$ cat src/rtl/rtu_rq_extractor.sv
// rtu_rq_extractor: passive snooper on one port's WR fabric stream.
// Parses each frame's Ethernet header and issues one RTU lookup request.
module rtu_rq_extractor #(
    parameter int g_port_index = 0,
    parameter int g_port_width = 5,
    parameter int g_cnt_width  = 16
) (
    input  logic                    clk_sys_i,
    input  logic                    rst_n_i,
    input  logic                    snk_cyc_i,
    input  logic                    snk_stb_i,
    input  logic                    snk_stall_i,
    input  logic [1:0]              snk_adr_i,
    input  logic [15:0]             snk_dat_i,
    input  logic [11:0]             pvid_i,
    input  logic [2:0]              pprio_i,
    output logic                    rq_valid_o,
    input  logic                    rq_ack_i,
    output logic [47:0]             rq_dmac_o,
    output logic [47:0]             rq_smac_o,
    output logic [11:0]             rq_vid_o,
    output logic [2:0]              rq_prio_o,
    output logic                    rq_has_prio_o,
    output logic [g_port_width-1:0] rq_port_o,
    output logic [g_cnt_width-1:0]  drop_cnt_o,
    output logic [g_cnt_width-1:0]  abort_cnt_o
);

    typedef enum logic [1:0] {
        S_IDLE,
        S_HDR,
        S_ISSUE,
        S_WAIT_END
    } state_t;

    localparam logic [15:0] c_tpid_8021q = 16'h8100;
    localparam logic [g_cnt_width-1:0] c_cnt_max = '1;

    state_t      state;
    logic        cyc_d;
    logic [2:0]  wcnt;
    logic [47:0] dmac_q;
    logic [47:0] smac_q;
    logic [15:0] tci_q;
    logic        tagged_q;

    logic accept;
    logic data_word;
    logic cyc_rise;
    logic hdr_abort;
    logic issue_load;
    logic issue_drop;

    assign accept     = snk_cyc_i & snk_stb_i & ~snk_stall_i;
    assign data_word  = accept & (snk_adr_i == 2'd0);
    assign cyc_rise   = snk_cyc_i & ~cyc_d;
    assign hdr_abort  = (state == S_HDR) & ~snk_cyc_i;
    assign issue_load = (state == S_ISSUE) & (~rq_valid_o | rq_ack_i);
    assign issue_drop = (state == S_ISSUE) & rq_valid_o & ~rq_ack_i;

    assign rq_port_o = g_port_width'(g_port_index);

    // Resets high so a frame already in flight at reset release is not
    // mistaken for a new frame start.
    always_ff @(posedge clk_sys_i or negedge rst_n_i) begin
        if (!rst_n_i) cyc_d <= 1'b1;
        else          cyc_d <= snk_cyc_i;
    end

    always_ff @(posedge clk_sys_i or negedge rst_n_i) begin
        if (!rst_n_i) begin
            state    <= S_IDLE;
            wcnt     <= 3'd0;
            dmac_q   <= 48'd0;
            smac_q   <= 48'd0;
            tci_q    <= 16'd0;
            tagged_q <= 1'b0;
        end else begin
            case (state)
                S_IDLE: begin
                    if (cyc_rise) begin
                        state <= S_HDR;
                        wcnt  <= 3'd0;
                    end
                end
                S_HDR: begin
                    if (!snk_cyc_i) begin
                        state <= S_IDLE;
                    end else if (data_word) begin
                        wcnt <= wcnt + 3'd1;
                        case (wcnt)
                            3'd0: dmac_q[47:32] <= snk_dat_i;
                            3'd1: dmac_q[31:16] <= snk_dat_i;
                            3'd2: dmac_q[15:0]  <= snk_dat_i;
                            3'd3: smac_q[47:32] <= snk_dat_i;
                            3'd4: smac_q[31:16] <= snk_dat_i;
                            3'd5: smac_q[15:0]  <= snk_dat_i;
                            3'd6: begin
                                tagged_q <= (snk_dat_i == c_tpid_8021q);
                                if (snk_dat_i != c_tpid_8021q)
                                    state <= S_ISSUE;
                            end
                            3'd7: begin
                                tci_q <= snk_dat_i;
                                state <= S_ISSUE;
                            end
                            default: ;
                        endcase
                    end
                end
                S_ISSUE: begin
                    state <= S_WAIT_END;
                end
                S_WAIT_END: begin
                    if (cyc_rise) begin
                        state <= S_HDR;
                        wcnt  <= 3'd0;
                    end else if (!snk_cyc_i) begin
                        state <= S_IDLE;
                    end
                end
                default: state <= S_IDLE;
            endcase
        end
    end

    always_ff @(posedge clk_sys_i or negedge rst_n_i) begin
        if (!rst_n_i) begin
            rq_valid_o    <= 1'b0;
            rq_dmac_o     <= 48'd0;
            rq_smac_o     <= 48'd0;
            rq_vid_o      <= 12'd0;
            rq_prio_o     <= 3'd0;
            rq_has_prio_o <= 1'b0;
        end else begin
            unique case (1'b1)
                issue_load: begin
                    rq_valid_o    <= 1'b1;
                    rq_dmac_o     <= dmac_q;
                    rq_smac_o     <= smac_q;
                    rq_has_prio_o <= tagged_q;
                    rq_prio_o     <= tagged_q ? tci_q[15:13] : pprio_i;
                    // A zero VID in the tag is a priority-only tag.
                    rq_vid_o      <= (tagged_q && tci_q[11:0] != 12'd0)
                                     ? tci_q[11:0] : pvid_i;
                end
                (rq_valid_o & rq_ack_i): begin
                    rq_valid_o <= 1'b0;
                end
                default: ;
            endcase
        end
    end

    always_ff @(posedge clk_sys_i or negedge rst_n_i) begin
        if (!rst_n_i) begin
            drop_cnt_o  <= '0;
            abort_cnt_o <= '0;
        end else begin
            if (issue_drop && drop_cnt_o != c_cnt_max)
                drop_cnt_o <= drop_cnt_o + 1'b1;
            if (hdr_abort && abort_cnt_o != c_cnt_max)
                abort_cnt_o <= abort_cnt_o + 1'b1;
        end
    end

endmodule

$ cat config.mk
export PLATFORM = asap7
export DESIGN_NAME = rtu_rq_extractor
export DESIGN_NICKNAME = d
export VERILOG_FILES = /design/src/rtl/rtu_rq_extractor.sv
export SDC_FILE = /design/constraint.sdc
export NUM_CORES = 1
export LEC_CHECK = 0
export BUFFER_PORTS_ARGS = -buffer_cell BUFx2_ASAP7_75t_R
export CAP_MARGIN = 20
export CORE_ASPECT_RATIO = 0.7
export CORE_MARGIN = 1
export CORE_UTILIZATION = 33
export CORNER = TC
export CTS_CLUSTER_SIZE = 16
export DETAILED_ROUTE_END_ITERATION = 6
export PLACE_DENSITY = 0.58
export REMOVE_ABC_BUFFERS = 1
export SLEW_MARGIN = 20
export SYNTH_ARGS = -nofsm -noshare
export SYNTH_HDL_FRONTEND = slang
export SYNTH_SLANG_ARGS = --single-unit
$ cat constraint.sdc
# times in ps, capacitances in fF
create_clock -name clk_sys_i -period 544 [get_ports clk_sys_i]
set_clock_uncertainty 15 [all_clocks]
set_input_delay 81.6 -clock clk_sys_i [delete_from_list [all_inputs] [get_ports clk_sys_i]]
set_output_delay 81.6 -clock clk_sys_i [all_outputs]
set_load 3 [all_outputs]
; Word-level counts from Yosys, hierarchy flattened
; Cells that the tools add are included.
[word_totals]
ff_bits = 264
input_bits = 39
word_cells = 94
[op_classes]
n_addsub = 3
n_eq_ne = 22
n_mux = 15
bitwise_logic = 15
n_reduce_logical = 20
[op_table]
columns = op, count
row1 = "inequality test 16 bit, second input constant", 3
row2 = AND reduction 4 bit, 9
row3 = "adder 16 x 1 -> 16 bit, second input constant", 2
row4 = "== test 16 bit, second input constant", 1
row5 = "== test 3 bit, second input constant", 4
row6 = 2-to-1 mux 12 bit, 1
row7 = 2-to-1 mux 2 bit, 6
row8 = 2-to-1 mux 3 bit, 4
row9 = nonzero test 12 bit, 1
row10 = AND 1 bit, 9
row11 = case mux 2 bit (4 select lines), 1
row12 = "== test 3 x 2 -> 1 bit, second input constant", 2
row13 = "inequality test 2 bit, second input constant", 3
row14 = "inequality test 3 bit, second input constant", 2
row15 = case mux 3 bit (2 select lines), 1
row16 = NOT 1 bit, 5
row17 = AND reduction 5 bit, 1
row18 = "== test 2 bit, second input constant", 2
row19 = logical NOT 2 bit, 2
row20 = "inequality test 4 x 2 -> 1 bit, second input constant", 1
row21 = "inequality test 4 bit, second input constant", 1
row22 = case mux 2 bit (2 select lines), 1
row23 = nonzero test 2 bit, 2
row24 = "adder 3 x 1 -> 3 bit, second input constant", 1
row25 = 8 further kinds, 10

; Logic depth before layout (Yosys ltp)
; Gate-level depths: netlist of run 1.
[logic_depth]
ltp_word = 6
depth_mapped = 8

; Worst setup path before layout of run 1
; Ideal clock, no wire load.
[synth_timing]
kind = input to register
startpoint = input port snk_cyc_i
endpoint = register dmac_q[4]
setup_ps = 18.8
arrival_ps = 291.8
setup_slack_ps = 218.4
stages = 8
n_path_buf = 3
path_cell_list = BUFx6f INVx1 OR5x1 OR5x1 BUFx3 BUFx3 NAND2x1 OA21x2
[synth_between]
elab_chain_len = 4
[synth_rtl]
columns = element, line
row1 = from (decl), 10  ; input logic snk_cyc_i,
row2 = AND 1 bit (2 in series), 54  ; assign accept = snk_cyc_i & snk_stb_i & ~snk_stall_i;
row3 = AND 1 bit, 55  ; assign data_word = accept & (snk_adr_i == 2'd0);
row4 = AND reduction 4 bit (no source line) *, --
row5 = to (signal assigned), 94  ; 3'd2: dmac_q[15:0] <= snk_dat_i;
row6 = to (decl), 42  ; logic [47:0] dmac_q;
; Every way passes the cells marked *; elsewhere a longest branch is shown, timed or not.
; A chain may end at the register's enable or synchronous reset.

; Worst setup path in the final report of run 1
[layout_timing]
startpoint = register state[0]
endpoint = register dmac_q[17]
[layout_between]
elab_chain_len = 2
[layout_rtl]
columns = element, line
row1 = from (decl), 39  ; state_t state;
row2 = from (signal assigned), 72  ; state <= S_IDLE;
row3 = from (signal assigned), 82  ; state <= S_HDR;
row4 = from (signal assigned), 88  ; state <= S_IDLE;
row5 = == test 2 x 1 -> 1 bit, 79  ; case (state)
row6 = AND reduction 4 bit (no source line), --
row7 = to (signal assigned), 93  ; 3'd1: dmac_q[31:16] <= snk_dat_i;
; Every way passes these cells.

==> metrics, run 1 <==
endpoints failing setup 0; first-pass GRT wire length roughly 5600 um; core area about 510 sq um; ANT cells 0; worst path required time 596 ps; largest net degree at the start of global routing around 110; Total Nets Final 1556; Flop pwr share 43.6%; Psw 0.612 mW; CTS Buffer Depth 3; switching share of power 34.8%; WL per Instance 2.18 um; Layout Cells excl Fill 1693; clock root buffer BUFx8; placed cells 1669; CTS H-Tree Depth 1; Setup crit start kind flip-flop; DIE AREA 616 sq um; Max Cap Viol 0; GRT overflow 0; vias in the first global route 9816; CTS Buf Count 20; CP Class reg2reg; Yosys Warn Count 1; biggest fanout along the worst timing path 20; DP HPWL 2490 um; CTS sink cnt 263; total negative setup slack 0 ps; Synth Register Bits 263; Placement Setup Slack 127 ps; slew margin rel. about two fifths; clock power share between 20% and 30%; final instance area 205 sq um; # IOs around 190; Die Y 21.1 um; RSZ-0062 raised after global routing false; Post-CTS Setup Bufs 0; Vias/cell 6.55; Post-Syn Area 171 sq um; M4 WL 298 um; unique cell type count in the Yosys netlist 34; P_int 1.15 mW; Fmax 2390 MHz; Cell Area, Placed 198 sq um; length of routed M3 wiring 1600 um; CTS tree done; DRC viols 0; clock latency on the worst-skew pair 93 ps; CP endpoint kind flip-flop; worst vdd rail ir drop roughly 2.7 mV; Antenna Nets Post-Route 0; Comb power frac 31.1%; share of layout cells above drive strength 1 29.7%; Max Slew Vio Count 0; cell count after synthesis 1092; row count 70; Final Worst Setup Slack 125 ps; Reg clk slew, reported paths ~15 ps; Initial DRC Count 168; worst slew pin tran 190 ps; Avg Cell Area, Syn 0.157 sq um; GRT Util Overall 7.12%; period utilisation layout 77.0%; Hold Crit Class in2async; Area Overhead vs Synth 19.6%; TritonRoute pass-1 iters 3; crit path time final 419 ps; Routed WL 3690 um; final hold slack 3.82 ps; input/output buffers 183; most frequent cells in the layout 263 x DFFASRHQNx1, 263 x TIEHIx1, 191 x OA21x2; routed vias between 10000 and 15000; M2 WL between 1500 and 2000 um; PwrDens 8580 nW/um^2; Fillers 2578; Initial Utilization 33.4%; DIE WIDTH 29.2 um; register area share after synthesis between 50% and 60%; status complete, no violations; Fin. Hold Viols 0; RD Place Congestion 0.544; Critical Path AT 470 ps; Pleak 161 nW
==> Yosys cell counts (all sizes together) <==
master,n,area (sq um)
NAND2,184,16.1
TIELO,1,0.0437
AO21,52,4.55
AND2,10,0.875
OR4,18,1.85
AND3,4,0.350
OR5,12,1.41
TIEHI,1,0.0437
DFFASRHQN,263,99.7
XNOR2,19,3.09
OA21,191,19.5
OAI21,21,2.45
OAI22,1,0.146
NAND3,2,0.321
OR3,23,2.01
AND5,2,0.408
BUF,63,5.00
AOI22,1,0.146
INV,158,6.93
AOI21,7,0.816
AOI221,1,0.204
OA211,4,0.467
NOR3,2,0.321
NOR2,44,3.85
AND4,5,0.510
OR2,3,0.262
==> routing by layer <==
metal	vias to the layer above	part of all wire, %	GRT usage, %
M1	4034	-	-
M2	6340	44	18.8
M3	562	43	12.7
M4	154	8.1	1.96
M5	0	4.4	1.69
M6	0	0	0
M7	-	0	0
==> cell families after synthesis <==
logic type	synth area share, %
flops	58.2
buf+inv	6.96
simple gates	16.5
xor+xnor	1.80
compound gates	16.5
other cells	0.0511
==> stage by stage <==
step / utilization (%) / total power [mW]
2_1_floorplan: - / 1.11
3_3_place_gp: 38.6 / 1.33
3_5_place_dp: 38.6 / 1.33
4_1_cts: 39.9 / 1.77
5_1_grt: 39.9 / 1.83
6_report: 39.9 / 1.76
==> critical path, cell delays in order, from the launching register on <==
cell and delay [ps]:
DFFASRHQNx1 96, INVx1 48, NAND2x1 36, OR4x1 85, BUFx3 56, NAND2x1 21
OA21x2 23
==> registers in the layout (all words and copies together) (netlist names) <==
register	count
state	2
dmac_q	48
rq_smac_o	48
rq_prio_o	3
tci_q	15
abort_cnt_o	16
wcnt	3
smac_q	48
cyc_d	1
tagged_q	1
rq_valid_o	1
rq_has_prio_o	1
drop_cnt_o	16
rq_vid_o	12
rq_dmac_o	48
==> final cells by class <==
cell class / instances / area [sq um] / area share, %
inverters: 158 / 6.93 / 3.38
repair buffers: 200 / 15.1 / 7.38
clock buffers: 20 / 5.98 / 2.92
flip-flops and latches: 263 / 99.7 / 48.6
multi-input cells: 606 / 59.6 / 29.1
well taps: 176 / 5.13 / 2.50
clock inverters: 2 / 0.729 / 0.356
tie cells: 268 / 11.7 / 5.72
==> timing repair <==
| item | in CTS | in global routing |
|---|---|---|
| hold buffers | 2 | 0 |
| gates resized for setup | 0 | 0 |
| endpoints found under the hold margin | 63 | 0 |
==> final timing paths <==
check	slack [ps]	from	cells past startpoint	end
setup reg to reg	125	state[0]$_DFFE_PN0P_	6	dmac_q[17]$_DFFE_PN0P_
hold / removal	4	rst_n_i	2	rq_smac_o[4]$_DFFE_PN0P_
min in group clk_sys_i	6	snk_cyc_i	2	cyc_d$_DFF_PN1_
hold reg to reg	42	rq_prio_o[2]$_DFFE_PN0P_	1	rq_prio_o[2]$_DFFE_PN0P_
setup / recovery	125	state[0]$_DFFE_PN0P_	6	dmac_q[17]$_DFFE_PN0P_
max in group asynchronous	366	rst_n_i	3	dmac_q[35]$_DFFE_PN0P_
==> power groups by stage <==
| stage | Clock [mW] | Combinational (mW) | Sequential, mW |
|---|---|---|---|
| after floorplan | 0 | 0.370 | 0.745 |
| after detailed placement | 0 | 0.552 | 0.777 |
| after global placement | 0 | 0.548 | 0.777 |
| after CTS | 0.455 | 0.554 | 0.766 |
| after global routing | 0.475 | 0.579 | 0.772 |
| final | 0.446 | 0.546 | 0.765 |
Note: power is estimated with default switching activity, not from simulation.
==> inputs of run 2 (changes only) <==
Settings changed: ABC_AREA set to 1, PLACE_DENSITY 0.58 to 0.57.
Clock period 544 ps to 430 ps, I/O delays scaled along.
==> run 2 against run 1 <==
Compared with the run above:
- register-to-register slack got worse by 65 ps
- core utilization fell by 0.19 points
- sequential share of layout area decreased by 4.0 points
- sequential power up 36%
- first-iteration DRC count up 100%
- final cell count up 15%
- die area up 9.1%
- maximum frequency increased by 13%
- total power increased by 57%
- wire length is 17% higher
- non-clock buffer count grew 41
- worst setup slack lost 65 ps
==> metrics, run 2 <==
Synth async-reset ratio 100%; most frequent cells in the layout 263 x DFFASRHQNx1, 263 x TIEHIx1, 241 x AO21x1; WL per Instance roughly 2.2 um; status complete, no violations; PwrDens roughly 12000 nW/um^2; DP HPWL between 2000 and 3000 um; share of layout cells above drive strength 1 18.7%; CTS Buffer Depth 3; cell count after synthesis 1320; Most used DFF post-synth DFFASRHQNx1; most frequent cell after synthesis DFFASRHQNx1; CTS sink cnt 263; DIE WIDTH 30.6 um; worst slew pin tran 205 ps; Vias/cell 6.60; core area ~560 sq um; Initial Utilization 33.5%; Reg clk slew, reported paths 14 ps; CP endpoint kind flip-flop; total negative setup slack 0 ps; top post-synthesis cells by area DFFASRHQNx1 53%, AO21x1 11%, NOR2x1 6.5%, NAND2x1 6.1%, OR3x1 4.8%; Setup crit start kind flip-flop; period utilisation layout 85.9%; vias in the first global route 11900; Post-Syn Area 188 sq um; ANT cells 0; slew margin rel. 36.0%; Die Y 22.0 um; GRT overflow 0; Routed WL 4300 um; Synth Register Bits 263; largest net degree at the start of global routing 73; Area Overhead vs Synth 18.6%; CTS tree done; crit path time final 369 ps; Total Nets Final around 1800; endpoints failing setup 0; unique cell type count in the Yosys netlist 33; worst path required time 497 ps; RSZ-0062 raised after global routing false; routed vias between 10000 and 15000; row count 73; GRT Util Overall under 10%; post-layout util 39.7%; Fmax 2710 MHz; RD Place Congestion 0.546; Initial DRC Count 344; post-synth top area cell DFFASRHQNx1; Pleak around 160 nW; post-synth top area share 52.9%; Avg Cell Area, Syn 0.143 sq um; CTS H-Tree Depth 1; CTS Buf Count 20; first-pass GRT wire length 6560 um; clock root buffer BUFx8; TritonRoute pass-1 iters 4; DIE AREA between 600 and 700 sq um; top post-synthesis cells by count 263 x DFFASRHQNx1, 241 x AO21x1, 199 x INVx1; input/output buffers 183; Post-CTS Setup Bufs 0; Critical Path AT 436 ps; Antenna Nets Post-Route 0; Max Slew Vio Count 0; CTS hold repair buffers 34; register area share after synthesis a little over half; post-CTS resize count 0; biggest fanout along the worst timing path 49; DRC viols 0; Fin. Hold Viols 0; CP Class reg2reg; worst vdd rail ir drop 3.81 mV; Yosys Warn Count 1; # IOs around 190; Hold Crit Class in2async; clock latency on the worst-skew pair 91 ps; Fillers around 2800; Max Cap Viol 0
[run 2: cell count changes after synthesis, sizes merged, moves of 12 or more]
cell | previous run | this run
NAND2 | 184 | 134
XNOR2 | 19 | 1
AND3 | 4 | 32
OA21 | 191 | 4
XOR2 | 0 | 22
BUF | 63 | 79
AOI21 | 7 | 24
OR4 | 18 | 2
OR5 | 12 | 0
AO21 | 52 | 241
NOR2 | 44 | 144
OR3 | 23 | 103
INV | 158 | 211
[run 2: path summary, 6_finish.rpt]
kind                                             from                          to  slack [ps]  cells past startpoint
hold reg to reg            drop_cnt_o[15]$_DFFE_PN0P_  drop_cnt_o[15]$_DFFE_PN0P_          45                      1
min in group clk_sys_i                       rq_ack_i      rq_valid_o$_DFFE_PN0P_           9                      4
max in group asynchronous                     rst_n_i             cyc_d$_DFF_PN1_         287                      3
hold / removal                                rst_n_i        state[1]$_DFFE_PN0P_           1                      3
setup / recovery                 state[1]$_DFFE_PN0P_    rq_prio_o[2]$_DFFE_PN0P_          61                      6
setup reg to reg                 state[1]$_DFFE_PN0P_    rq_prio_o[2]$_DFFE_PN0P_          61                      6
[run 2: metrics by stage]
step                      cells  cell area [sq um]  hold slack [ps]  power, mW  setup WS [ps]
after floorplan            1507                193             22.8       1.93           -344
after global placement     1895                214             44.6       2.19           78.9
after detailed placement   1895                214             44.6       2.20           74.1
after CTS                  1951                223             3.05       2.77           70.2
after global routing       1953                223             4.95       2.87           44.9
final                      1953                223             1.43       2.76           60.8
[run 2: power breakdown]
group	switching (mW)	leakage (nW)	internal (mW)
registers	0.104	47.6	0.939
logic	0.686	102	0.451
clock network	0.263	10.1	0.312
total	1.05	159	1.70
[run 2: logic make-up (layout without fill, tap and decap cells)]
family	count (synthesis)	in the layout	synth area share, %
AO/OA/AOI/OAI	299	299	14.8
XOR/XNOR	23	23	1.96
buffers and inverters	290	474	8.83
flip-flops	263	263	52.9
other	2	268	0.0465
AND/OR/NAND/NOR	443	443	21.4
[run 2: area by class of cell]
cell class	count	area, sq um	area share [%]
repair buffers	241	18.5	8.28
tie cells	268	11.7	5.25
multi-input cells	765	71.9	32.2
flip-flops and latches	263	99.7	44.6
clock buffers	21	6.30	2.82
clock inverters	1	0.350	0.157
well taps	183	5.34	2.39
inverters	211	9.52	4.26
[run 2: worst max-delay path, cell delays in order, from the launching register on]
cell and delay [ps]:
DFFASRHQNx1 88, INVx2 19, NAND2x1 21, NOR2x1 29, BUFx3 58, OA211x2 79, AO21x1 23
[run 2: per-layer routing]
metal	wire length (um)	part of all wire, %	GRT usage [%]
M7	0	0	0
M6	0	0	0
M5	132	3.1	1.35
M4	393	9.1	2.40
M3	1950	45	14.4
M2	1830	42	19.2
==> inputs of run 3 (changes only) <==
Settings changed: ABC_AREA 1 to 0, PLACE_DENSITY 0.57 to 0.58.
==> run 3 against run 2 <==
Compared with the run above:
- die area down 8.3%
- wire length down 13%
- final area shrank 6.2%
- final cell count is 11% lower
- flip-flop and latch count did not move
- worst setup slack better by 17 ps
- clock power barely moved
- core utilization increased by 1.0 points
- sequential power shrank 7%
- maximum frequency rose by 4.7%
- combinational power down 37%
- count of clock-buffer cells in the layout did not move
==> metrics, run 3 (synthesis gave the netlist of run 1 again) <==
Post-CTS Setup Bufs 0; clock latency on the worst-skew pair 89 ps; Fillers 2573; Pleak between 150 and 200 nW; endpoints failing setup 0; routed vias 11400; M2 WL between 1500 and 2000 um; M4 WL 333 um; Layout Cells excl Fill 1744; row count 70; CTS tree done; DRC viols 0; worst vdd rail ir drop 3.68 mV; # IOs 189; DIE WIDTH 29.2 um; Vias/cell 6.51; slew margin rel. between 50 and 60%; GRT overflow 0; Routed WL 3740 um; Fmax about 2800 MHz; period utilisation layout between 80% and 90%; most frequent cells in the layout 263 x DFFASRHQNx1, 263 x TIEHIx1, 219 x BUFx2; CTS sink cnt 263; CTS Buffer Depth 3; RSZ-0062 raised after global routing false; Total Nets Final between 1500 and 2000; clock root buffer BUFx8; DP HPWL 2560 um; post-layout util 40.8%; largest net degree at the start of global routing 64; ANT cells 0; RD Place Congestion 0.535; PwrDens 10800 nW/um^2; Area Overhead vs Synth 22.2%; hold depth 3; placed cells 1683; vias in the first global route 10100; biggest fanout along the worst timing path 40; post-CTS resize count 0; Hold Crit Class in2reg; CP endpoint kind flip-flop; share of layout cells above drive strength 1 32.0%; worst slew pin tran 136 ps; Reg2Reg Depth 5; input/output buffers 183; Cell Area, Placed 199 sq um; Reg clk slew, reported paths 16 ps; core area about 500 sq um; crit path time final 353 ps; Fin. Hold Viols 0; TritonRoute pass-1 iters 4; Die Y 21.1 um; first-pass GRT wire length 5650 um; CTS Buf Count 20; Max Cap Viol 0; GRT Util Overall a little over 7%; Critical Path AT 403 ps; Initial DRC Count about 230; Initial Utilization 33.4%; DIE AREA 616 sq um; Max Slew Vio Count 0; Antenna Nets Post-Route 0; Setup crit start kind flip-flop; total negative setup slack 0 ps; final instance area 209 sq um; length of routed M3 wiring 1660 um; CTS H-Tree Depth 1; CP Class reg2reg; status complete, no violations; worst path required time 481 ps; WL per Instance 2.14 um
[run 3: routing by layer]
| metal | track usage [%] | vias up | part of all wire, % |
|---|---|---|---|
| M1 | - | 4135 | - |
| M5 | 1.40 | 0 | 3.4 |
| M2 | 18.6 | 6491 | 43 |
| M4 | 2.31 | 147 | 8.9 |
| M7 | 0 | - | 0 |
| M3 | 13.2 | 581 | 44 |
| M6 | 0 | 0 | 0 |
[run 3: timing repair]
item,in CTS,in global routing
endpoints found under the setup margin,0,0
hold buffers,37,0
hold endpoints to repair,163,0
[run 3: worst max-delay path: stages, from the launching register on]
cell and delay (ps):
DFFASRHQNx1 93, INVx2 31, AND3x1 55, BUFx6f 38, BUFx6f 42, OA21x2 34
[run 3: final timing paths]
path / from / endpoint / slack [ps]
worst max-delay path: state[1]$_DFFE_PN0P_ / rq_smac_o[11]$_DFFE_PN0P_ / 77
worst min-delay path: snk_cyc_i / cyc_d$_DFF_PN1_ / 11
worst max register to register: state[1]$_DFFE_PN0P_ / rq_smac_o[11]$_DFFE_PN0P_ / 77
worst min register to register: rq_prio_o[0]$_DFFE_PN0P_ / rq_prio_o[0]$_DFFE_PN0P_ / 43
max in group asynchronous: rst_n_i / rq_dmac_o[30]$_DFFE_PN0P_ / 281
min in group asynchronous: rst_n_i / cyc_d$_DFF_PN1_ / 12
[run 3: final cells by class]
| type | instances | area (sq um) | share of cell area [%] |
|---|---|---|---|
| tap | 176 | 5.13 | 2.45 |
| multi-input combinational | 606 | 59.6 | 28.5 |
| timing repair buffer | 251 | 19.6 | 9.37 |
| clock buffer | 21 | 6.30 | 3.01 |
| tie | 268 | 11.7 | 5.60 |
| sequential | 263 | 99.7 | 47.6 |
| inverter | 158 | 6.93 | 3.31 |
| clock inverter | 1 | 0.350 | 0.167 |
[run 3: where the power goes]
| part | total (mW) | internal [mW] | switching [mW] |
|---|---|---|---|
| logic | 0.719 | 0.295 | 0.424 |
| clock network | 0.572 | 0.312 | 0.260 |
| registers | 0.965 | 0.873 | 0.0919 |
| total | 2.26 | 1.48 | 0.776 |
[run 3: stage by stage]
stage                     setup WS (ps)  hold WS [ps]  power (mW)
after floorplan                    -605          22.8        1.40
after global placement             71.0          43.4        1.69
after detailed placement           69.6          43.5        1.70
after CTS                          81.1          7.32        2.27
after global routing               65.5          5.78        2.34
final                              77.5          11.0        2.26
